===== src/rtl/csr_arb_pkg.sv =====
`default_nettype none
//============================================================================
// Module : csr_arb_pkg
// Desc   : Shared types and defaults for the CSR i/o arbiter.
// Rev    : 1.0  initial release
//============================================================================
package csr_arb_pkg;

    localparam int c_default_aw = 16;
    localparam int c_default_dw = 16;

    typedef enum logic [1:0] {
        IDLE   = 2'b00,
        ACCESS = 2'b01,
        ACK    = 2'b10
    } state_e;

    // Owner index: 0 = J1 core, 1 = auxiliary master.
    typedef logic owner_t;
    localparam owner_t c_owner_core = 1'b0;
    localparam owner_t c_owner_aux  = 1'b1;

endpackage : csr_arb_pkg
`default_nettype wire


===== src/rtl/rr_arb2.sv =====
`default_nettype none
//============================================================================
// Module : rr_arb2
// Desc   : Combinational two-input round-robin pick with lock override.
// Rev    : 1.0  initial release
//============================================================================
module rr_arb2
    import csr_arb_pkg::*;
(
    input  logic [1:0] req,
    input  owner_t     last_owner,
    input  logic       lock_hold,
    output owner_t     winner,
    output logic       valid
);

    always_comb begin
        valid  = |req;
        winner = last_owner;
        if (lock_hold && req[last_owner]) begin
            winner = last_owner;
        end else if (req == 2'b11) begin
            winner = ~last_owner;
        end else if (req[1]) begin
            winner = c_owner_aux;
        end else begin
            winner = c_owner_core;
        end
    end

endmodule : rr_arb2
`default_nettype wire


===== src/rtl/csr_io_arbiter.sv =====
`default_nettype none
//============================================================================
// Module : csr_io_arbiter
// Desc   : Two-master request/ack sequencer for the CSR strobe port.
// Rev    : 1.0  initial release
//============================================================================
module csr_io_arbiter
    import csr_arb_pkg::*;
#(
    parameter int AW = c_default_aw,
    parameter int DW = c_default_dw
) (
    input  logic          clk,
    input  logic          rst_n,
    input  logic          m0_req,
    input  logic          m0_we,
    input  logic          m0_lock,
    input  logic [AW-1:0] m0_addr,
    input  logic [DW-1:0] m0_wdata,
    output logic          m0_ack,
    output logic [DW-1:0] m0_rdata,
    input  logic          m1_req,
    input  logic          m1_we,
    input  logic          m1_lock,
    input  logic [AW-1:0] m1_addr,
    input  logic [DW-1:0] m1_wdata,
    output logic          m1_ack,
    output logic [DW-1:0] m1_rdata,
    output logic [AW-1:0] csr_addr,
    output logic [DW-1:0] csr_wdata,
    output logic          csr_wr,
    output logic          csr_rd,
    input  logic [DW-1:0] csr_rdata
);

    state_e        r_state;
    state_e        w_next_state;
    owner_t        r_last_owner;
    logic          r_lock_hold;
    logic          r_we;
    logic [AW-1:0] r_csr_addr;
    logic [DW-1:0] r_csr_wdata;
    logic          r_csr_wr;
    logic          r_csr_rd;
    logic          r_m0_ack;
    logic          r_m1_ack;
    logic [DW-1:0] r_m0_rdata;
    logic [DW-1:0] r_m1_rdata;

    logic [1:0]    w_req;
    owner_t        w_winner;
    logic          w_valid;
    logic          w_sel_we;
    logic [AW-1:0] w_sel_addr;
    logic [DW-1:0] w_sel_wdata;

    assign w_req = {m1_req, m0_req};

    rr_arb2 u_rr_arb2 (
        .req        (w_req),
        .last_owner (r_last_owner),
        .lock_hold  (r_lock_hold),
        .winner     (w_winner),
        .valid      (w_valid)
    );

    always_comb begin
        w_sel_we    = m0_we;
        w_sel_addr  = m0_addr;
        w_sel_wdata = m0_wdata;
        if (w_winner == c_owner_aux) begin
            w_sel_we    = m1_we;
            w_sel_addr  = m1_addr;
            w_sel_wdata = m1_wdata;
        end
    end

    always_ff @(posedge clk or negedge rst_n) begin
        if (!rst_n) begin
            r_state <= IDLE;
        end else begin
            r_state <= w_next_state;
        end
    end

    always_comb begin
        w_next_state = r_state;
        case (r_state)
            IDLE:    if (w_valid) w_next_state = ACCESS;
            ACCESS:  w_next_state = ACK;
            ACK:     w_next_state = IDLE;
            default: w_next_state = IDLE;
        endcase
    end

    // The current owner is always last_owner once a grant has been made.
    always_ff @(posedge clk or negedge rst_n) begin
        if (!rst_n) begin
            r_last_owner <= c_owner_aux;
            r_lock_hold  <= 1'b0;
            r_we         <= 1'b0;
            r_csr_addr   <= '0;
            r_csr_wdata  <= '0;
            r_csr_wr     <= 1'b0;
            r_csr_rd     <= 1'b0;
            r_m0_ack     <= 1'b0;
            r_m1_ack     <= 1'b0;
            r_m0_rdata   <= '0;
            r_m1_rdata   <= '0;
        end else begin
            r_csr_wr <= 1'b0;
            r_csr_rd <= 1'b0;
            r_m0_ack <= 1'b0;
            r_m1_ack <= 1'b0;
            case (r_state)
                IDLE: begin
                    if (r_lock_hold && !w_req[r_last_owner]) begin
                        r_lock_hold <= 1'b0;
                    end
                    if (w_valid) begin
                        r_last_owner <= w_winner;
                        r_we         <= w_sel_we;
                        r_csr_addr   <= w_sel_addr;
                        r_csr_wdata  <= w_sel_wdata;
                        r_csr_wr     <= w_sel_we;
                        r_csr_rd     <= ~w_sel_we;
                    end
                end
                ACCESS: begin
                    if (r_last_owner == c_owner_aux) begin
                        r_m1_ack <= 1'b1;
                        if (!r_we) r_m1_rdata <= csr_rdata;
                    end else begin
                        r_m0_ack <= 1'b1;
                        if (!r_we) r_m0_rdata <= csr_rdata;
                    end
                end
                ACK: begin
                    r_lock_hold <= (r_last_owner == c_owner_aux) ? m1_lock : m0_lock;
                end
                default: begin
                end
            endcase
        end
    end

    assign csr_addr  = r_csr_addr;
    assign csr_wdata = r_csr_wdata;
    assign csr_wr    = r_csr_wr;
    assign csr_rd    = r_csr_rd;
    assign m0_ack    = r_m0_ack;
    assign m1_ack    = r_m1_ack;
    assign m0_rdata  = r_m0_rdata;
    assign m1_rdata  = r_m1_rdata;

endmodule : csr_io_arbiter
`default_nettype wire


===== config.mk =====
export PLATFORM = asap7
export DESIGN_NAME = csr_io_arbiter
export DESIGN_NICKNAME = d
export VERILOG_FILES = /design/src/rtl/csr_arb_pkg.sv /design/src/rtl/rr_arb2.sv /design/src/rtl/csr_io_arbiter.sv
export SDC_FILE = /design/constraint.sdc
export NUM_CORES = 1
export LEC_CHECK = 0
export BUFFER_PORTS_ARGS = -buffer_cell BUFx2_ASAP7_75t_R
export CAP_MARGIN = 0
export CORE_AREA = 1 1 12.6 11.6
export CORNER = BC
export DETAILED_ROUTE_END_ITERATION = 7
export DIE_AREA = 0 0 13.6 12.6
export PLACE_DENSITY = 0.73
export SETUP_SLACK_MARGIN = 50.0
export SLEW_MARGIN = 20
export SYNTH_ARGS = -nofsm -noshare
export SYNTH_HDL_FRONTEND = slang
export SYNTH_SLANG_ARGS = --single-unit

===== constraint.sdc =====
# times in ps, capacitances in fF
create_clock -name clk -period 525 [get_ports clk]
set_input_delay 105 -clock clk [delete_from_list [all_inputs] [get_ports clk]]
set_output_delay 105 -clock clk [all_outputs]
set_load 1 [all_outputs]

==> impl_metrics.json, run 1 <==
{
  "synth_top_area_share_pct": 52.3,
  "n_antenna_cell": 0,
  "ys_seq_elements": 73,
  "final_cell_mix": "BUFx2 (156), INVx1 (76), DFFASRHQNx1 (73), TIEHIx1 (73), AND3x1 (67)",
  "ir_worst_vdd_mv": 3.33,
  "fmax_mhz": 3810,
  "layout_commonest_cell": "BUFx2",
  "grt_overflow": 0,
  "start_util_pct": 44.6,
  "max-slew-margin-rel_pct": 34.3,
  "tns_ps": 0,
  "clock-sinks": 73,
  "wl_m3_um": 536,
  "outcome": "complete, no violations",
  "yosys.area_share.simple_pct": 18.4,
  "wl_um": 1210,
  "power.density_mw_per_mm2": 16200,
  "cts-buffers-inserted": 9,
  "hold_viol": 0,
  "die_h_um": 12.6,
  "wl_m4_um": 161,
  "worstPathArrival_ps": 304,
  "yosysWarnings": 1,
  "critPathTopFamily": "compound AO/OA/AOI/OAI gates",
  "dp_hpwl_um": 876,
  "synthAdderAreaFrac_pct": 0,
  "die_area_sq_um": 171,
  "coreArea_sq_um": 119,
  "dr.pass1.iters": 4,
  "drv_slew": 0,
  "synth_cells": 362,
  "synth_xor_area_share_pct": 0.331,
  "synth_compound_gate_area_share_pct": 18.2,
  "core.rowCount": 38,
  "hp-class": "flip-flop to flip-flop",
  "cts_setup_buffers": 0,
  "filler_cell_count": 665,
  "worst_slack_ps": 262,
  "clock_latency_ps": 46,
  "gp_congestion": 0.546,
  "root_buffer": "BUFx4",
  "synth_area_sq_um": 52.9,
  "ctsHoldBuffers": 0,
  "drcViolationCount": 0,
  "cp_slowest_cell": "AO21x2",
  "fin_skew_ps": 2.25,
  "synth_comb_area_leader": "simple AND/OR/NAND/NOR gates",
  "drv_cap": 0,
  "synthTopCellsByArea": "DFFASRHQNx1 (52%), AND3x1 (11%), AO221x2 (8.5%)",
  "fin_crit_ps": 263,
  "grt_max_degree": 74,
  "highest_layer": "M5",
  "clk_path_buf_depth": 2,
  "crit_path_max_fanout": 36,
  "area_delta_synth_final_pct": 31.5,
  "crit_buf_inv": 2,
  "via_per_inst": 6.33,
  "grt_pass1_vias": 4068,
  "slowest_delay_ps": 55,
  "cp-end-kind": "flip-flop",
  "worst_pin_slew_ps": 210,
  "pre_cts_ws_ps": 224,
  "drive_gt1_share_pct": 41.8,
  "rsz0062_at_grt": "false",
  "setup_viol": 0,
  "path_class": "input pin to flip-flop",
  "clkTransAtPathRegs_ps": 17,
  "ctsResizeCount": 0,
  "portBuffers": 155,
  "top_level_ports": 156,
  "crit_path_start_kind": "input pin",
  "grt_usage_pct": 8.80,
  "drt-initial-drc-count": 106,
  "cts_htree_levels": 3,
  "dieWidth_um": 13.6,
  "grt_pass1_wl_um": 1930,
  "yosysTopAreaCell": "DFFASRHQNx1",
  "vias": 4164,
  "drtAntennaViolNets": 0,
  "wl_m2_um": 411,
  "ys_seq_area_share_pct": 52.3,
  "wl_per_cell_um": 1.84,
  "cp_data_required_time_ps": 566,
  "synth_area_per_cell_sq_um": 0.146,
  "layout.nets": 666,
  "ys_types": 27,
  "cts_tree": "built",
  "post-route-period-util_pct": 50.1,
  "leakagePower_uw": 0.0309,
  "worstPathCellList": "BUFx2 -> INVx1 -> AO21x2 -> AND3x1 -> AO221x2"
}
## per-layer routing
metal,track usage [%],up-vias
M1,-,1558
M2,18.7,2185
M3,15.5,319
M4,4.66,102
M5,5.13,0
M6,0,0
M7,0,-
## worst paths after layout
kind	start	end	slack, ps	cells past startpoint
max	m1_req	csr_wdata[10]	262	5
min	r_we	r_we	40	1
max reg2reg	r_last_owner	m0_rdata[13]	274	4
min reg2reg	r_we	r_we	40	1
max in group asynchronous	rst_n	r_last_owner	399	2
min in group asynchronous	rst_n	m0_rdata[13]	61	1
## report_power, final
part | internal [uW] | total (uW) | leakage (uW) | switching [uW]
clock network | 60.8 | 136 | 0.00120 | 74.9
logic | 304 | 562 | 0.0211 | 259
registers | 368 | 427 | 0.00858 | 59.3
## state kept, by name (all words and copies together), names as in the netlist
register / cells
csr_addr: 16
csr_wdata: 16
m0_rdata: 16
m1_rdata: 16
r_state: 2
csr_rd: 1
csr_wr: 1
m0_ack: 1
m1_ack: 1
r_last_owner: 1
r_lock_hold: 1
r_we: 1
## worst reg2reg max path, stage by stage (launching register included)
cell and delay [ps]:
DFFASRHQNx1 58, INVx1 21, OR4x1 102, NAND2x1 37, OA21x2 20
## metrics by stage
stage | instances | hold slack, ps | cell area [sq um] | power, uW | util, %
after floorplan | 434 | 38.0 | 56.1 | 847 | -
after global placement | 641 | 39.5 | 67.4 | 990 | 56.8
after detailed placement | 641 | 40.0 | 67.4 | 997 | 56.8
after CTS | 656 | 40.1 | 69.0 | 1130 | 58.2
after global routing | 658 | 40.7 | 69.6 | 1170 | 58.7
final | 658 | 39.8 | 69.6 | 1130 | 58.7
## kinds of logic (layout without fill, tap and decap cells)
family	Yosys count	in the layout
AOI/OAI and AO/OA	75	75
xor gates and xnor gates	1	1
buffers and inverters	102	250
DFF	73	73
other	1	73
and+or+nand+nor	110	110
## final cells by class
class                           instances  area [sq um]  area share, %
Tap cell                               76          2.22           3.18
Timing Repair Buffer                  158          12.0           17.3
Clock inverter                          4         0.335          0.482
Sequential cell                        73          27.7           39.8
Clock buffer                           11          1.22           1.76
Inverter                               77          3.40           4.88
Tie cell                               73          3.19           4.59
Multi-Input combinational cell        186          19.5           28.1
## Yosys cell counts (all sizes together)
cell,n
AND3,67
NOR2,1
AO32,1
AOI211,1
INV,77
DFFASRHQN,73
NAND2,33
OAI21,1
AO221,32
OA31,1
TIEHI,1
XOR2,1
BUF,25
AO21,5
OR4,2
OR2,1
AND2,5
OA21,33
AND4,1
AOI21,1
Power figures use the tool's default switching activity.
==> inputs of run 2 (changes only) <==
- clock period: 525 -> 270 ps (I/O delays scaled with it)
==> impl_metrics.json, run 2 (synthesized netlist as in run 1, its figures left out) <==
{
  "drcViolationCount": 0,
  "holdWs_ps": 17.0,
  "portBuffers": 155,
  "leakagePower_uw": 0.0314,
  "reg2reg_from": "r_last_owner",
  "grt_usage_pct": 8.67,
  "clkTransAtPathRegs_ps": 17,
  "via_per_inst": 6.34,
  "rsz0062_at_grt": "false",
  "grt_pass1_wl_um": 1900,
  "coreArea_sq_um": 119,
  "drv_cap": 0,
  "path_class": "flip-flop to flip-flop",
  "grt_overflow": 0,
  "tns_ps": 0,
  "path_depth": 4,
  "critPathTopFamily": "compound AO/OA/AOI/OAI gates",
  "fmax_mhz": 4790,
  "crit_path_max_fanout": 34,
  "cp-end-kind": "flip-flop",
  "vias": 4204,
  "clk_path_buf_depth": 2,
  "outcome": "complete, no violations",
  "ff2ff_setup_slack_ps": 61,
  "drv_slew": 0,
  "max-slew-margin-rel_pct": 68.4,
  "grt_pass1_vias": 4052,
  "layout.nets": 670,
  "totalPowerFinal_uw": 2230,
  "root_buffer": "BUFx4",
  "wl_um": 1200,
  "endpoint": "csr_wdata[8]",
  "start_util_pct": 44.6,
  "cts-buffers-inserted": 9,
  "hold_viol": 0,
  "grt_max_degree": 36,
  "setup_viol": 0,
  "drt-initial-drc-count": 110,
  "cp_slowest_cell": "DFFASRHQNx1",
  "final_cell_mix": "BUFx2 (156), INVx1 (76), DFFASRHQNx1 (73), TIEHIx1 (73), AND3x1 (67)",
  "die_area_sq_um": 171,
  "drive_gt1_share_pct": 42.2,
  "core.rowCount": 38,
  "dieWidth_um": 13.6,
  "dp_hpwl_um": 907,
  "clock_latency_ps": 46,
  "wl_per_cell_um": 1.81,
  "n_antenna_cell": 0,
  "fin_skew_ps": 2.34,
  "die_h_um": 12.6,
  "reg2reg_to": "csr_wdata[8]",
  "fin_crit_ps": 209,
  "cts_htree_levels": 3,
  "cp_data_required_time_ps": 311,
  "crit_buf_inv": 0,
  "area_delta_synth_final_pct": 32.2,
  "ir_worst_vdd_mv": 7.06,
  "ctsResizeCount": 0,
  "dr.pass1.iters": 4,
  "drtAntennaViolNets": 0,
  "layout_commonest_cell": "BUFx2",
  "crit_path_start_kind": "flip-flop",
  "worstPathCellList": "XOR2x1 -> AO21x2 -> AND3x1 -> AO221x2",
  "cts_setup_buffers": 0,
  "ctsHoldBuffers": 0,
  "hp-class": "input pin to asynchronous set/reset pin",
  "worstPathArrival_ps": 250,
  "power.density_mw_per_mm2": 31900,
  "cts_tree": "built",
  "slowest_delay_ps": 58,
  "cp-startpoint": "r_last_owner",
  "top_level_ports": 156,
  "clock-sinks": 73,
  "gp_congestion": 0.538,
  "worst_pin_slew_ps": 101,
  "r2r_cells": 4,
  "post-route-period-util_pct": 77.3
}
-- run 2: cell count changes in the layout (fill, tap and decap cells not counted), sizes merged --
cell / previous run / this run
BUF: 169 / 175
INV: 81 / 80
-- run 2: worst min-delay path by stage --
stage / startpoint / endpoint / slack (ps) / depth (start not counted)
global placement: r_we / r_we / 40 / 1
finish: rst_n / m0_rdata[13] / 17 / 1
CTS: rst_n / m0_rdata[13] / 18 / 1
detailed placement: r_we / r_we / 40 / 1
global route: rst_n / m0_rdata[13] / 16 / 1
floorplan: rst_n / r_last_owner / 28 / 0
-- run 2: power by group --
part / internal [uW] / switching [uW]
clock: 165 / 142
combinational: 588 / 504
sequential: 716 / 115
total: 1470 / 761
-- run 2: layout make-up --
cell class                 count  area (sq um)
tie                           73          3.19
multi-input combinational    186          19.5
tap                           76          2.22
clock inverter                 3         0.233
inverter                      77          3.40
clock buffer                  13          1.69
timing repair buffer         162          12.0
fill                         639          48.6
sequential                    73          27.7
-- run 2: layer usage --
metal  global-route usage [%]  routed length [um]  share of wire [%]
M2                       19.3                 406                 34
M3                       15.0                 524                 44
M4                       4.21                 177                 15
M5                       5.03                  90                7.5
M6                          0                   0                  0
M7                          0                   0                  0
-- run 2: metrics by stage --
step	std cells	cell area, sq um	util, %	setup WS (ps)
2_1_floorplan	434	56.1	-	93.3
3_3_place_gp	647	68.0	57.4	72.4
3_5_place_dp	647	68.0	57.4	69.5
4_1_cts	663	70.0	59.0	66.4
5_1_grt	663	70.0	59.0	56.3
6_report	663	70.0	59.0	61.3
==> inputs of run 3 (changes only) <==
- PLACE_DENSITY: 0.73 -> 0.76
- clock period: 270 -> 190 ps (I/O delays scaled with it)
==> impl_metrics.json, run 3 (synthesized netlist as in run 1, its figures left out) <==
{
  "grt_pass1_wl_um": 2130,
  "outcome": "complete, no violations",
  "die_h_um": 12.6,
  "layout.nets": 744,
  "grt_usage_pct": 9.64,
  "crit_path_start_kind": "flip-flop",
  "wl_um": 1360,
  "clk_path_buf_depth": 2,
  "reg2reg_to": "csr_addr[13]",
  "hold_viol": 0,
  "hold_end": "m0_rdata[15]",
  "cp_slowest_cell": "DFFASRHQNx1",
  "n_antenna_cell": 0,
  "gp_congestion": 0.554,
  "fin_cells": 737,
  "portBuffers": 155,
  "via_per_inst": 6.32,
  "core.rowCount": 38,
  "dr.pass1.iters": 4,
  "start_util_pct": 44.6,
  "dp_cells": 657,
  "dieWidth_um": 13.6,
  "drv_cap": 0,
  "cp-startpoint": "r_last_owner",
  "leakagePower_uw": 0.0425,
  "worstPathArrival_ps": 209,
  "slowest_delay_ps": 46,
  "setup_viol": 0,
  "r2r_cells": 6,
  "worst_pin_slew_ps": 82.6,
  "cts-buffers-inserted": 9,
  "wl_per_cell_um": 1.85,
  "clkTransAtPathRegs_ps": 17,
  "worstPathCellList": "BUFx3 -> XOR2x1 -> BUFx6f -> NAND2x1 -> BUFx6f -> AO221x2",
  "rsz0062_at_grt": "true",
  "grt_max_degree": 34,
  "hold_depth": 2,
  "cts_tree": "built",
  "post_dp_cell_area_sq_um": 69.2,
  "coreArea_sq_um": 119,
  "max-slew-margin-rel_pct": 74.2,
  "grt_overflow": 0,
  "drt-initial-drc-count": 99,
  "vias": 4660,
  "path_class": "flip-flop to flip-flop",
  "ff2ff_setup_slack_ps": 14,
  "hp-class": "input pin to flip-flop",
  "drive_gt1_share_pct": 53.6,
  "drcViolationCount": 0,
  "reg2reg_from": "r_last_owner",
  "dp_hpwl_um": 919,
  "drtAntennaViolNets": 0,
  "final_cell_mix": "BUFx3 (123), BUFx2 (92), INVx1 (75), DFFASRHQNx1 (73), TIEHIx1 (73)",
  "crit_path_max_fanout": 22,
  "fin_skew_ps": 2.57,
  "crit_top_cell": "BUFx6f",
  "power.density_mw_per_mm2": 47700,
  "fin_crit_ps": 176,
  "die_area_sq_um": 171,
  "drv_slew": 0,
  "post-route-period-util_pct": 92.8,
  "clock-sinks": 73,
  "grt_pass1_vias": 4457,
  "cp-end-kind": "flip-flop",
  "root_buffer": "BUFx4",
  "stdcell_area_sq_um": 80.0,
  "cp_data_required_time_ps": 223,
  "tns_ps": 0,
  "layout_commonest_cell": "BUFx3",
  "top_level_ports": 156,
  "fmax_mhz": 5670,
  "clock_latency_ps": 46,
  "hold_path_startpoint": "csr_rdata[15]",
  "area_delta_synth_final_pct": 51.1,
  "ir_worst_vdd_mv": 12.7,
  "cts_htree_levels": 3
}
[run 3: cell count changes in the layout (fill, tap and decap cells not counted), sizes merged]
cell  previous run  this run
INV             80        83
BUF            175       246
[run 3: layout make-up]
type	instances	area, sq um
Clock buffer	12	1.40
Clock inverter	4	0.306
Tap cell	76	2.22
Fill cell	586	38.6
Sequential cell	73	27.7
Timing Repair Buffer	234	20.4
Timing Repair inverter	2	0.131
Multi-Input combinational cell	186	21.3
Tie cell	73	3.19
Inverter	77	3.43
[run 3: critical path: cells and delay by family (launching register included)]
kind                      cells  cell delay, ps
buffers and inverters         3              54
DFF                           1              46
AOI/OAI and AO/OA             1              23
xor gates and xnor gates      1              19
and+or+nand+nor               1              14
[run 3: worst max-delay path by stage]
stage,end,slack [ps],depth (start not counted)
after floorplan,csr_addr[10],16,5
after global placement,csr_wdata[7],12,5
after detailed placement,csr_wdata[5],11,5
after CTS,csr_addr[3],16,6
after global routing,m0_rdata[1],10,6
final,csr_addr[13],14,6
[run 3: per-layer routing]
| layer | routed length (um) | global-route usage [%] | up-vias |
|---|---|---|---|
| M4 | 227 | 5.23 | 69 |
| M2 | 438 | 20.7 | 2450 |
| M7 | 0 | 0 | - |
| M6 | 0 | 0 | 0 |
| M3 | 637 | 18.3 | 426 |
| M5 | 60 | 3.60 | 0 |
| M1 | - | - | 1715 |
[run 3: repair_timing]
item,4_1_cts,5_1_grt
pin swaps,8,7
setup buffers,46,8
resized for setup,111,18
gates cloned,8,1
setup endpoints to repair,137,138
hold buffers,1,0
endpoints found under the hold margin,2,0
[run 3: where the power goes]
part	switching [uW]	internal (uW)	total [uW]
Combinational	937	1330	2260
Sequential	137	1020	1150
Clock	206	190	396
Total	1280	2530	3810
[run 3: through the flow]
step	hold WS, ps	util [%]	setup WS (ps)	power (uW)
after floorplan	12.2	-	16.0	2360
after global placement	39.6	58.4	12.3	2790
after detailed placement	40.3	58.4	10.6	2810
after CTS	4.29	65.9	16.3	3700
after global routing	2.97	67.4	10.3	3930
final	5.74	67.4	13.7	3810
